$ cat src/rtl/link_fifo_buffer.sv
// link_fifo_buffer: valid/ready FIFO decoupling one point-to-point link.
// Registered flags only; a pushed word is visible one cycle later.
//
// Ports:
//   clock, reset      positive-edge clock, async active-high reset
//   input_valid/_ready/_data     producer side handshake and word
//   output_valid/_ready/_data    consumer side handshake and head word
//   occupancy         words stored, 0..DEPTH
//   quiescent         buffer empty, feeds the system halt condition
module link_fifo_buffer #(
  parameter int DATA_WIDTH = 32,
  parameter int DEPTH      = 4
) (
  input  logic                    clock,
  input  logic                    reset,
  input  logic                    input_valid,
  output logic                    input_ready,
  input  logic [DATA_WIDTH-1:0]   input_data,
  output logic                    output_valid,
  input  logic                    output_ready,
  output logic [DATA_WIDTH-1:0]   output_data,
  output logic [$clog2(DEPTH):0]  occupancy,
  output logic                    quiescent
);

  localparam int PW = $clog2(DEPTH);
  localparam int CW = PW + 1;
  localparam logic [CW-1:0] FULL = CW'(DEPTH);

  logic [DATA_WIDTH-1:0] mem_q [DEPTH];

  logic [PW-1:0] rd_ptr_q;
  logic [PW-1:0] rd_ptr_d;
  logic [PW-1:0] wr_ptr_q;
  logic [PW-1:0] wr_ptr_d;
  logic [CW-1:0] count_q;
  logic [CW-1:0] count_d;

  logic push;
  logic pop;

  // Handshake flags come from the count register only, so
  // neither side sees a combinational path from the other.
  assign input_ready  = (count_q != FULL);
  assign output_valid = (count_q != '0);
  assign quiescent    = (count_q == '0);
  assign occupancy    = count_q;

  assign push = input_valid & input_ready;
  assign pop  = output_valid & output_ready;

  assign output_data = mem_q[rd_ptr_q];

  // DEPTH is a power of two, so the pointers wrap
  // naturally at their bit width.
  always_comb begin
    rd_ptr_d = rd_ptr_q;
    wr_ptr_d = wr_ptr_q;
    count_d  = count_q;
    if (push) begin
      wr_ptr_d = wr_ptr_q + PW'(1);
    end
    if (pop) begin
      rd_ptr_d = rd_ptr_q + PW'(1);
    end
    unique case ({push, pop})
      2'b10:   count_d = count_q + CW'(1);
      2'b01:   count_d = count_q - CW'(1);
      default: count_d = count_q;
    endcase
  end

  always_ff @(posedge clock or posedge reset) begin
    if (reset) begin
      rd_ptr_q <= '0;
      wr_ptr_q <= '0;
      count_q  <= '0;
    end else begin
      rd_ptr_q <= rd_ptr_d;
      wr_ptr_q <= wr_ptr_d;
      count_q  <= count_d;
    end
  end

  // Storage has no reset; stale entries are never
  // visible because output_valid gates them.
  always_ff @(posedge clock) begin
    if (push) begin
      mem_q[wr_ptr_q] <= input_data;
    end
  end

endmodule

$ cat config.mk
export PLATFORM = ihp-sg13g2
export DESIGN_NAME = link_fifo_buffer
export DESIGN_NICKNAME = d
export VERILOG_FILES = /design/src/rtl/link_fifo_buffer.sv
export SDC_FILE = /design/constraint.sdc
export NUM_CORES = 1
export LEC_CHECK = 0
export BUFFER_PORTS_ARGS = -buffer_cell sg13g2_buf_2
export CAP_MARGIN = 20
export CORE_MARGIN = 22
export CORE_UTILIZATION = 55
export DETAILED_ROUTE_END_ITERATION = 10
export MAX_ROUTING_LAYER = Metal4
export PLACE_DENSITY = 0.78
export REMOVE_ABC_BUFFERS = 1
export SLEW_MARGIN = 20
export SYNTH_ARGS = -nofsm -noshare
export SYNTH_HDL_FRONTEND = slang
export SYNTH_SLANG_ARGS = --single-unit
export TNS_END_PERCENT = 30
$ cat constraint.sdc
create_clock -name clock -period 1.89 [get_ports clock]
set_input_delay 0.0945 -clock clock [delete_from_list [all_inputs] [get_ports clock]]
set_output_delay 0.0945 -clock clock [all_outputs]
set_load 0.02 [all_outputs]
# ---- Yosys cells after proc, flatten, opt, wreduce, memory -nomap -nowiden
# Memories as Yosys holds them, arrays and structs flattened.
# Cells that the tools add are included.
# Widths: inputs -> output; s select.
dict set report totals {
  reg_bits 7
  mem_bits_rw 128
  input_bits 36
  out_inout_bits 38
  wordCells 19
  n_memories 1
}
dict set report op_classes {
  add_sub_neg 4
  eq_ne 3
  muxes 3
  bitwise_logic 2
  reduce_logical 3
}
# memory words word_bits rd rd_ports_with_merged_regs wr line_no
set mem_list {}
lappend mem_list {mem_q 4 32 1 0 1 30} ;# logic [DATA_WIDTH-1:0] mem_q [DEPTH];
# operator count
set op_table {}
lappend op_table {{$pmux 3 s2} 1}
lappend op_table {{$add 2x1->2 const B} 2}
lappend op_table {{$add 3x1->3 const B} 1}
lappend op_table {{$logic_not 3->1} 1}
lappend op_table {{$ne 3x3->1 const B} 1}
lappend op_table {{$reduce_bool 3->1} 1}
lappend op_table {{$sub 3x1->3 const B} 1}
lappend op_table {{$and 1x1->1} 2}
lappend op_table {{$eq 2x1->1 const B} 1}
lappend op_table {{$eq 2x2->1 const B} 1}
lappend op_table {{$mux 1} 2}
lappend op_table {{$reduce_bool 2->1} 1}

# ---- Depth between registers and ports, before layout
# Gate-level depths: netlist of the first run.
dict set report logic_depth {
  depth_word 4
  ltp_mapped 7
}

# ---- Worst setup path after synthesis of the first run
# Ideal clock, no wire load.
dict set report synth_timing {
  path_kind {reg2reg}
  start {register count_q[1], in the netlist occupancy[1]}
  end {memory mem_q[0][0]}
  t_arrival_ps 1091
  slack_ps 677
  stages_incl_launch_ff 8
  n_path_buf 3
  period_less_slack_ps 1213
  cell_sequence {dfrbpq_1 > buf_8 > or2_2 > o21ai_1 > buf_4 > nor3_2 > buf_8 > mux2_1}
}
dict set report synth_between {
  elab_chain_cells 4
}
# item line_no
set synth_rtl {}
lappend synth_rtl {{start: declaration} 36} ;# logic [CW-1:0] count_q;
lappend synth_rtl {{start signal: assignment} 81} ;# count_q <= count_d;
lappend synth_rtl {{$ne 3x3->1} 44} ;# assign input_ready = (count_q != FULL);
lappend synth_rtl {{$and 1x1->1} 49} ;# assign push = input_valid & input_ready;
lappend synth_rtl {{$mux 1} 88} ;# if (push) begin
lappend synth_rtl {{$mux 1 (not written as such)} 89} ;# mem_q[wr_ptr_q] <= input_data;
lappend synth_rtl {{end: declaration} 30}
# Every way passes these cells.

# ---- Final worst setup path of the first run
dict set report layout_timing {
  start {register rd_ptr_q[0]}
  end {output output_data[5]}
}
dict set report layout_between {
  elab_chain_cells 1
}
# item line_no
set layout_rtl {}
lappend layout_rtl {{start: declaration} 32} ;# logic [PW-1:0] rd_ptr_q;
lappend layout_rtl {{start signal: assignment} 79} ;# rd_ptr_q <= rd_ptr_d;
lappend layout_rtl {{$mem_v2 4x32} --}
lappend layout_rtl {{end: declaration} 21} ;# output logic [DATA_WIDTH-1:0] output_data,
# Every way passes these cells.

==> results of run 1 <==
-- final cells by class --
cell class	count	area, µm²
tie cells	128	929
repair buffers	143	1510
multi-input cells	195	3920
clock inverters	7	38.1
fillers	768	5190
clock buffers	49	1500
inverters	6	32.7
flip-flops and latches	135	6610
-- worst paths after layout --
path                              startpoint  slack, ns        endpoint  depth (start not counted)
worst max-delay path             rd_ptr_q[0]       0.22  output_data[5]                          3
worst min-delay path             input_valid       0.04    occupancy[0]                          3
worst max register to register  occupancy[2]       0.31     mem_q[2][9]                          5
worst min register to register  mem_q[1][21]       0.31    mem_q[1][21]                          1
max in group asynchronous              reset       1.76     wr_ptr_q[1]                          2
min in group asynchronous              reset       0.11    occupancy[2]                          2
-- cell usage after synthesis --
cell type / instances / area [µm²]
sg13g2_dfrbpq_1: 135 / 6610
sg13g2_mux2_1: 129 / 2340
sg13g2_mux4_1: 32 / 1220
sg13g2_buf_8: 14 / 330
sg13g2_buf_1: 6 / 43.5
sg13g2_inv_1: 6 / 32.7
sg13g2_nor2_1: 5 / 36.3
sg13g2_xnor2_1: 5 / 72.6
sg13g2_buf_2: 4 / 36.3
sg13g2_nor3_2: 4 / 65.3
sg13g2_o21ai_1: 4 / 36.3
sg13g2_nor3_1: 3 / 27.2
sg13g2_buf_4: 2 / 29.0
sg13g2_nand2_1: 2 / 14.5
sg13g2_nand3_1: 2 / 18.1
sg13g2_nor2b_1: 2 / 18.1
sg13g2_a21o_1: 1 / 12.7
sg13g2_a21oi_1: 1 / 9.07
sg13g2_and2_1: 1 / 9.07
sg13g2_nand2b_1: 1 / 9.07
sg13g2_nand4_1: 1 / 10.9
sg13g2_or2_1: 1 / 9.07
sg13g2_or2_2: 1 / 10.9
sg13g2_tiehi: 1 / 7.26
-- flip-flops by register name, indices dropped and copies added (netlist names) --
register	cells
wr_ptr_q	2
mem_q	128
occupancy	3
rd_ptr_q	2
-- metrics by stage --
| step | instances | cell area [µm²] | worst slack [ns] |
|---|---|---|---|
| 6_report | 663 | 14500 | 0.224 |
| 5_1_grt | 663 | 14500 | 0.138 |
| 4_1_cts | 663 | 14500 | 0.185 |
| 3_5_place_dp | 574 | 12500 | 0.330 |
| 3_3_place_gp | 574 | 12500 | 0.356 |
| 2_1_floorplan | 464 | 11500 | 0.0444 |
-- power groups by stage --
stage          logic (W)  registers [W]  clock network (W)
2_1_floorplan    0.00274        0.00641                  0
3_3_place_gp     0.00380        0.00640                  0
3_5_place_dp     0.00385        0.00645                  0
4_1_cts          0.00394        0.00643            0.00356
5_1_grt          0.00416        0.00654            0.00370
6_report         0.00387        0.00641            0.00353
-- kinds of logic after synthesis --
family	after synthesis	synth area share (%)
mux	161	32.3
flops	135	60.1
buf+inv	32	4.28
simple gates	23	2.08
compound gates	6	0.527
xor+xnor	5	0.659
other cells	1	0.0659
-- layout by cell type, fill, tap and decap left out --
cell and instances:
sg13g2_buf_16 16, sg13g2_nand2b_1 1, sg13g2_a21o_1 1, sg13g2_buf_8 34
sg13g2_mux2_1 129, sg13g2_nor2b_1 2, sg13g2_dfrbpq_1 135, sg13g2_and2_1 1
sg13g2_tiehi 128, sg13g2_nand4_1 1, sg13g2_xnor2_1 5, sg13g2_nor3_1 3
sg13g2_buf_2 75, sg13g2_inv_1 13, sg13g2_o21ai_1 4, sg13g2_dlygate4sd3_1 33
sg13g2_nand2_1 2, sg13g2_buf_1 31, sg13g2_nor3_2 4, sg13g2_or2_2 1
sg13g2_nor2_1 5, sg13g2_mux4_1 32, sg13g2_or2_1 1, sg13g2_a21oi_1 1
sg13g2_nand3_1 2, sg13g2_buf_4 3
-- layer usage --
layer | part of all wire (%) | global-route usage (%) | vias to the layer above
Metal1 | - | - | 1947
Metal2 | 56 | 19.5 | 1684
Metal4 | 1.0 | 0 | 0
Metal3 | 43 | 11.5 | 30
Metal5 | 0 | - | -
-- worst max-delay path: stages (launching register included) --
cell,delay (ns)
sg13g2_dfrbpq_1,0.37
sg13g2_buf_1,0.39
sg13g2_mux4_1,0.34
sg13g2_buf_2,0.11
==> results by group, run 1 <==
Run status
  – Result of the run: finished, violations left
  – Violations in the final reports: max-fanout violations

Power
  – Clock network fraction of design power: between 20 and 30%
  – Total power: between 0.01 and 0.015 W
  – Sequential share of power: 46.5%
  – Combinational share of power: 28.0%
  – Switch share: between 20% and 30%
  – Net load switching power: roughly 0.0031 W
  – Power density over the cells: 949 nW/µm²
  – Peak ir drop on the vdd network: approximately 8300 µV
  – Power Internal: between 0.01 and 0.015 W
  – Reported leakage power: about 450 nW

Floorplan
  – Die outline height: around 190 µm
  – FP Rows: 37
  – Total number of tap cells: 0
  – DIE AREA: between 30000 and 40000 µm²
  – Io pins: 74
  – CORE AREA: roughly 20000 µm²
  – X dimension of the die: about 190 µm
  – Effective utilization at floorplan: about 56%

Placement
  – Port Buf Inserts: 73
  – Final Wtd Congestion: 0.633
  – HPWL Detailed: 13.4 mm

Clocking
  – Total of hold buffers inserted after clock tree synthesis: 33
  – Clock net sink count: roughly 140
  – Number of gates given a new drive strength after cts: 0
  – Clock buffers created by TritonCTS: 49
  – Insertion delay to the later sink of the worst-skew pair: between 0.3 and 0.4 ns
  – Clock Tree Buf Depth: 3
  – Post-CTS setup buffer count: 0
  – CTS tree: done
  – Maximum level of the CTS H-tree: 5
  – Clock transition time at the flip-flop clock pins of the worst setup and hold paths: roughly 0.03 ns
  – Root cell of the clock tree: sg13g2_buf_8

Layout
  – N_diodes: 0
  – Share of final-layout standard cells stronger than drive strength 1: between 20% and 30%
  – Finished Core Util: around 74%
  – Final net count: 694
  – Synth-to-layout area growth: 32.1%

Yosys
  – Share of the yosys chip area belonging to registers: about three fifths
  – Unique masters post-synth: 24
  – Combined area of all synthesized cells: about 11000 µm²
  – Yosys warning total: 1
  – Yosys reg bits: between 100 and 150
  – Syn Area/Cell: around 30 µm²
  – Syn Inst Count: roughly 360

Timing
  – Maximum clock frequency: 600 MHz
  – Total negative setup slack: 0 ns
  – Worst hold slack after final layout: approximately 0.040 ns
  – Number of max-fanout violations in the final report: 1
  – Count of pins over their slew limit: 0
  – Unrepaired setup endpoints after global routing: false
  – Post-route minimum period: ~1.7 ns
  – Final Hold Violating Endpoints: 0
  – Final-report setup violation count: 0
  – Max-slew headroom at the worst pin: 83.0%
  – Least-Margin Pin Slew: 0.427 ns
  – Fin Clk Skew: around 0.015 ns
  – Portion of the clock cycle consumed by the worst path in the final layout: about nine tenths

Routing
  – Post-Route WL: between 15 and 20 mm
  – Metal3 layer wire length in the routed design: around 7.9 mm
  – Metal2 WL: ~10 mm
  – Metal4 Wirelength: approximately 190 µm
  – Post-detailed-route via-to-cell ratio: 5.52
  – Vias after detailed routing: ~3700
  – Count of TritonRoute iterations in the first routing pass: 4
  – Average routed wire per standard cell: 27.9 µm
  – Number of design rule violations left after detail routing: 0
  – Routed Antenna Nets: 0
  – DRT iter0 DRCs: 119

Global routing
  – Global-route total usage across every layer: between 10% and 20%
  – Number of global-route vias before repair: ~4200
  – Maximum number of pins on one net before global-route repair: 17
  – Number of antenna violations at the first check in global routing: 0
  – Overall overflow remaining after global route: 0
  – Wire length of the first global-routing pass: ~29 mm

Setup path
  – Endpoint class of the critical path: primary output
  – Setup Crit Path Kind: flip-flop to primary output
  – Max Fanout on Critical Path: 8
  – Type of origin of the critical path: flip-flop
  – Arrival @ worst endpoint: around 1.6 ns
  – Req. time, crit path: between 1.5 and 2 ns

Worst hold path
  – Class of the tightest hold or removal check: primary input to flip-flop

Run
  – Max-Cap Viols: 0
(Power assumes the default switching activity.)
==> run 2: changes to the inputs <==
- clock period: 1.89 -> 2.15 ns (I/O delays scaled with it)
==> results by group, run 2 (same netlist as run 1, synthesis figures left out) <==
Run status
  – Result of the run: finished, violations left
  – Violations in the final reports: max-fanout violations

Floorplan
  – X dimension of the die: 185 µm (unchanged)
  – Io pins: 74 (unchanged)
  – FP Rows: 37 (unchanged)
  – DIE AREA: 34400 µm² (unchanged)
  – Total number of tap cells: 0 (unchanged)
  – Die outline height: 185 µm (unchanged)
  – Effective utilization at floorplan: 55.8% (unchanged)
  – CORE AREA: 19700 µm² (unchanged)

Routing
  – DRT iter0 DRCs: 113 (-5.0%)
  – Post-detailed-route via-to-cell ratio: 5.36 (-2.9%)
  – Post-Route WL: 18.6 mm (+0.70%)
  – Number of design rule violations left after detail routing: 0 (unchanged)
  – Average routed wire per standard cell: 28.1 µm (+1.0%)
  – Routed Antenna Nets: 0 (unchanged)
  – Count of TritonRoute iterations in the first routing pass: 4 (unchanged)
  – Vias after detailed routing: 3544 (-3.2%)

Timing
  – Count of pins over their slew limit: 0 (unchanged)
  – Final-report setup violation count: 0 (unchanged)
  – Portion of the clock cycle consumed by the worst path in the final layout: ~77%
  – Fin Clk Skew: 0.00848 ns (-0.00622 ns)
  – Number of max-fanout violations in the final report: 1 (unchanged)
  – Post-route minimum period: roughly 1.7 ns
  – Max-slew headroom at the worst pin: 82.8% (-0.14 points)
  – Final Hold Violating Endpoints: 0 (unchanged)
  – Maximum clock frequency: between 600 and 700 MHz
  – Unrepaired setup endpoints after global routing: false
  – Total negative setup slack: 0 ns (unchanged)
  – Least-Margin Pin Slew: 0.430 ns (+0.00341 ns)

Setup path
  – Kind of cell adding the most delay to the critical path: buffers and inverters
  – Max Fanout on Critical Path: 8 (unchanged)
  – Count of buffering cells on the critical path with inverters included: 3 (+1)
  – Cells along the critical path: buf_1 -> buf_1 -> mux4_1 -> buf_2
  – Critical path's largest stage delay: 0.31 ns (-0.08 ns)
  – Endpoint class of the critical path: primary output
  – Setup Crit Path Kind: flip-flop to primary output
  – Arrival @ worst endpoint: 1.56 ns (about the same)
  – Type of origin of the critical path: flip-flop
  – Critical path's most frequent cell: sg13g2_buf_1
  – Req. time, crit path: 2.04 ns (+0.24 ns)
  – Max stage delay cell, worst path: sg13g2_buf_1

Layout
  – Share of final-layout standard cells stronger than drive strength 1: 19.5% (-0.54 points)
  – Final-layout fill cell count: 777 (+1.2%)
  – Number of flip-flops under the largest register name: 128 (unchanged)
  – Non-filler cells, final: 661 (-0.30%)
  – Highest-count cells in the layout ignoring fill and taps: 135 x sg13g2_dfrbpq_1, 129 x sg13g2_mux2_1, 128 x sg13g2_tiehi
  – N_diodes: 0 (unchanged)
  – Register area: 6610 µm² (unchanged)
  – Area of the multi-input gates: 3920 µm² (unchanged)
  – Finished Core Util: 73.4% (-0.27 points)
  – Synth-to-layout area growth: 31.6%
  – Top reg by flops: mem_q
  – Cell area after layout: 14500 µm² (-0.36%)
  – Final net count: 692 (-0.29%)
  – Commonest non-fill, non-tap cell in the layout: sg13g2_dfrbpq_1

Clocking
  – CTS tree: done
  – Number of gates given a new drive strength after cts: 0 (unchanged)
  – Insertion delay to the later sink of the worst-skew pair: 0.37 ns (about the same)
  – Clock Tree Buf Depth: 3 (unchanged)
  – Clock transition time at the flip-flop clock pins of the worst setup and hold paths: 0.03 ns (about the same)
  – Maximum level of the CTS H-tree: 5 (unchanged)
  – Clock net sink count: 135 (unchanged)
  – Root cell of the clock tree: sg13g2_buf_8
  – Post-CTS setup buffer count: 0 (unchanged)
  – Total of hold buffers inserted after clock tree synthesis: 33 (unchanged)
  – Clock buffers created by TritonCTS: 49 (unchanged)

Global routing
  – Global-route total usage across every layer: 10.5% (+0.10 points)
  – Global routing Metal2 resource utilization: 19.5% (-0.040 points)
  – Metal4 GRT Util: 0% (unchanged)
  – Wire length of the first global-routing pass: 28.9 mm (-0.62%)
  – Metal3 Usage GRT: 11.8% (+0.29 points)
  – Number of antenna violations at the first check in global routing: 0 (unchanged)
  – Most heavily used metal layer in global routing: Metal2
  – Overall overflow remaining after global route: 0 (unchanged)
  – Number of global-route vias before repair: 4114 (-1.8%)
  – Maximum number of pins on one net before global-route repair: 17 (unchanged)

Placement
  – Port Buf Inserts: 73 (unchanged)
  – Final Wtd Congestion: 0.636 (+0.49%)
  – HPWL Detailed: 13.6 mm (+1.2%)
  – Placed inst area: 12400 µm² (-0.42%)
  – Placed insts: 572 (-0.35%)

Power
  – Total power: 0.0121 W (-12%)
  – Power density over the cells: 836 nW/µm² (-12%)
  – Peak ir drop on the vdd network: 33500 µV (+300%)
  – Reported leakage power: 455 nW (about the same)

Worst hold path
  – Class of the tightest hold or removal check: primary input to flip-flop

Run
  – Max-Cap Viols: 0 (unchanged)
-- run 2: area by class of cell --
class / count / share of cell area (%)
flip-flops and latches: 135 / 45.6
multi-input cells: 195 / 27.0
clock buffers: 49 / 10.4
repair buffers: 141 / 10.1
tie cells: 128 / 6.41
clock inverters: 7 / 0.263
inverters: 6 / 0.225
-- run 2: worst paths after layout --
kind                              start         endpoint  slack [ns]  depth (start not counted)
max                         rd_ptr_q[1]  output_data[31]        0.49                          4
min                         input_valid     occupancy[0]        0.06                          3
max reg2reg                occupancy[2]      mem_q[0][2]        0.52                          6
min reg2reg                 mem_q[1][2]      mem_q[1][2]        0.31                          1
max in group asynchronous         reset      wr_ptr_q[1]        2.02                          2
min in group asynchronous         reset      rd_ptr_q[1]        0.10                          2
-- run 2: power by group --
group	total [W]	internal (W)	switching [W]
logic	0.00337	0.00198	0.00139
registers	0.00563	0.00515	0.000478
clock network	0.00312	0.00221	0.000907
-- run 2: worst reg2reg max path, stage by stage (launching register included) --
cell and delay (ns):
sg13g2_dfrbpq_1 0.24, sg13g2_inv_1 0.07, sg13g2_o21ai_1 0.21, sg13g2_nor3_2 0.30, sg13g2_buf_1 0.24, sg13g2_buf_1 0.24
sg13g2_mux2_1 0.22
-- run 2: through the flow --
step	worst slack, ns	hold slack [ns]
CTS	0.443	0.0347
global placement	0.604	0.304
global route	0.375	0.0579
detailed placement	0.524	0.309
floorplan	0.304	0.222
finish	0.487	0.0581
-- run 2: metal layers --
| metal | share of wire (%) | vias up | routed length [µm] |
|---|---|---|---|
| Metal1 | - | 1949 | - |
| Metal2 | 56 | 1585 | 10500 |
| Metal3 | 44 | 10 | 8110 |
| Metal4 | 0.23 | 0 | 42 |
| Metal5 | 0 | - | 0 |
==> run 3: changes to the inputs <==
- clock period: 2.15 -> 1.7 ns (I/O delays scaled with it)
==> results by group, run 3 (same netlist as run 1, synthesis figures left out) <==
Run status
  – Result of the run: finished, violations left
  – Violations in the final reports: max-fanout violations

Layout
  – Synth-to-layout area growth: 32.3%
  – Highest-count cells in the layout ignoring fill and taps: 135 x sg13g2_dfrbpq_1, 129 x sg13g2_mux2_1, 128 x sg13g2_tiehi
  – Finished Core Util: 73.8% (+0.39 points)
  – Top reg by flops: mem_q
  – Commonest non-fill, non-tap cell in the layout: sg13g2_dfrbpq_1
  – Final-layout fill cell count: 765 (-1.5%)
  – N_diodes: 0 (unchanged)
  – Share of final-layout standard cells stronger than drive strength 1: 20.9% (+1.4 points)
  – Final net count: 692 (unchanged)
  – Non-filler cells, final: 661 (unchanged)
  – Number of flip-flops under the largest register name: 128 (unchanged)

Global routing
  – Overall overflow remaining after global route: 0 (unchanged)
  – Global-route total usage across every layer: 10.4% (-0.13 points)
  – Number of antenna violations at the first check in global routing: 0 (unchanged)
  – Wire length of the first global-routing pass: 29.0 mm (+0.12%)
  – Number of global-route vias before repair: 4194 (+1.9%)
  – Maximum number of pins on one net before global-route repair: 17 (unchanged)

Setup path
  – Count of buffering cells on the critical path with inverters included: 3 (unchanged)
  – FF-to-FF setup slack: 0.21 ns (-0.31 ns)
  – Cells along the critical path: buf_8 -> buf_1 -> mux4_1 -> buf_2
  – Max Fanout on Critical Path: 8 (unchanged)
  – Worst r2r src: occupancy[2]
  – Capture point of the worst reg-to-reg path: mem_q[0][31]
  – Max stage delay cell, worst path: sg13g2_dfrbpq_1
  – Critical path's largest stage delay: 0.36 ns (+0.05 ns)
  – Cell depth of the worst flop-to-flop path: 5 (-1)
  – Type of origin of the critical path: flip-flop
  – Total number of cells along the worst setup path: 4 (unchanged)
  – Endpoint class of the critical path: primary output
  – Setup Crit Path Kind: flip-flop to primary output
  – Worst setup path startpoint: rd_ptr_q[0]
  – Arrival @ worst endpoint: 1.44 ns (-0.12 ns)
  – End point of the critical path: output_data[22]
  – Kind of cell adding the most delay to the critical path: buffers and inverters
  – Req. time, crit path: 1.62 ns (-0.42 ns)

Placement
  – Final Wtd Congestion: 0.631 (-0.77%)
  – Placed insts: 572 (unchanged)
  – Port Buf Inserts: 73 (unchanged)
  – Pre-CTS setup slack: 0.202 ns (-0.321 ns)
  – HPWL Detailed: 13.3 mm (-2.2%)

Timing
  – Max-slew headroom at the worst pin: 84.2% (+1.3 points)
  – Portion of the clock cycle consumed by the worst path in the final layout: between 80% and 90%
  – Final-report setup violation count: 0 (unchanged)
  – Post-route minimum period: around 1.5 ns
  – Fin Clk Skew: 0.00902 ns (+0.000539 ns)
  – Number of max-fanout violations in the final report: 1 (unchanged)
  – Total negative setup slack: 0 ns (unchanged)
  – Crit path setup slack, layout: 0.176 ns (-0.311 ns)
  – Unrepaired setup endpoints after global routing: false
  – Count of pins over their slew limit: 0 (unchanged)
  – Final Hold Violating Endpoints: 0 (unchanged)
  – Least-Margin Pin Slew: 0.397 ns (-0.0333 ns)
  – Maximum clock frequency: around 660 MHz

Floorplan
  – Total number of tap cells: 0 (unchanged)
  – FP Rows: 37 (unchanged)
  – Io pins: 74 (unchanged)
  – X dimension of the die: 185 µm (unchanged)
  – Effective utilization at floorplan: 55.8% (unchanged)
  – Die outline height: 185 µm (unchanged)
  – CORE AREA: 19700 µm² (unchanged)
  – DIE AREA: 34400 µm² (unchanged)

Routing
  – Metal4 Wirelength: 90 µm (+110%)
  – Routed Antenna Nets: 0 (unchanged)
  – Vias after detailed routing: 3595 (+1.4%)
  – Metal3 layer wire length in the routed design: 8.19 mm (+1.1%)
  – Metal2 WL: 10.0 mm (-3.9%)
  – Number of design rule violations left after detail routing: 0 (unchanged)
  – DRT iter0 DRCs: 171 (+51%)
  – Post-Route WL: 18.3 mm (-1.4%)
  – Post-detailed-route via-to-cell ratio: 5.44 (+1.4%)
  – Average routed wire per standard cell: 27.7 µm (-1.4%)
  – Count of TritonRoute iterations in the first routing pass: 4 (unchanged)

Clocking
  – Clock transition time at the flip-flop clock pins of the worst setup and hold paths: 0.03 ns (about the same)
  – Clock Tree Buf Depth: 3 (unchanged)
  – Number of gates given a new drive strength after cts: 0 (unchanged)
  – Insertion delay to the later sink of the worst-skew pair: 0.37 ns (about the same)
  – Total of hold buffers inserted after clock tree synthesis: 33 (unchanged)
  – Root cell of the clock tree: sg13g2_buf_8
  – Post-CTS setup buffer count: 0 (unchanged)
  – Clock net sink count: 135 (unchanged)
  – CTS tree: done
  – Maximum level of the CTS H-tree: 5 (unchanged)
  – Clock buffers created by TritonCTS: 49 (unchanged)

Run
  – Max-Cap Viols: 0 (unchanged)

Worst hold path
  – Class of the tightest hold or removal check: primary input to flip-flop

Power
  – Peak ir drop on the vdd network: 8970 µV (-73%)
  – Total power: 0.0154 W (+27%)
  – Power density over the cells: 1060 nW/µm² (+26%)
  – Reported leakage power: 455 nW (about the same)
==> run 3: cell count changes in the layout (fill, tap and decap cells not counted) <==
cell / previous run / this run
sg13g2_buf_8: 33 / 36
sg13g2_buf_4: 0 / 3
sg13g2_buf_2: 75 / 78
sg13g2_buf_1: 33 / 24
==> run 3: worst min-delay path by stage <==
stage	endpoint	cells past startpoint	slack (ns)	start
finish	occupancy[0]	3	0.03	input_valid
CTS	occupancy[0]	3	0.03	input_valid
detailed placement	rd_ptr_q[1]	3	0.29	output_ready
global route	occupancy[0]	3	0.03	input_valid
global placement	rd_ptr_q[0]	3	0.28	output_ready
floorplan	rd_ptr_q[0]	2	0.20	output_ready
==> run 3: layout make-up <==
class | instances | area [µm²] | area share, %
clock buffer | 49 | 1500 | 10.3
tie | 128 | 929 | 6.38
multi-input combinational | 195 | 3920 | 26.9
timing repair buffer | 141 | 1530 | 10.5
clock inverter | 7 | 38.1 | 0.261
inverter | 6 | 32.7 | 0.224
sequential | 135 | 6610 | 45.4
==> run 3: report_power, final <==
group          total, W  switching, W  internal, W
registers       0.00713      0.000614      0.00651
logic           0.00431       0.00175      0.00256
clock network   0.00394       0.00114      0.00280
==> run 3: tightest hold or removal path: stages <==
cell,delay (ns)
sg13g2_buf_2,0.09
sg13g2_xnor2_1,0.07
sg13g2_a21o_1,0.12
==> run 3: stage by stage <==
step	hold WS [ns]	instance area [µm²]
floorplan	0.200	11500
global placement	0.279	12500
detailed placement	0.295	12500
CTS	0.0273	14600
global route	0.0288	14600
finish	0.0319	14600
==> run 3: per-layer routing <==
| layer | share of wire [%] | vias to the layer above | track usage, % |
|---|---|---|---|
| Metal1 | - | 1951 | - |
| Metal2 | 55 | 1624 | 18.5 |
| Metal5 | 0 | - | - |
| Metal4 | 0.49 | 0 | 0 |
| Metal3 | 45 | 20 | 12.2 |
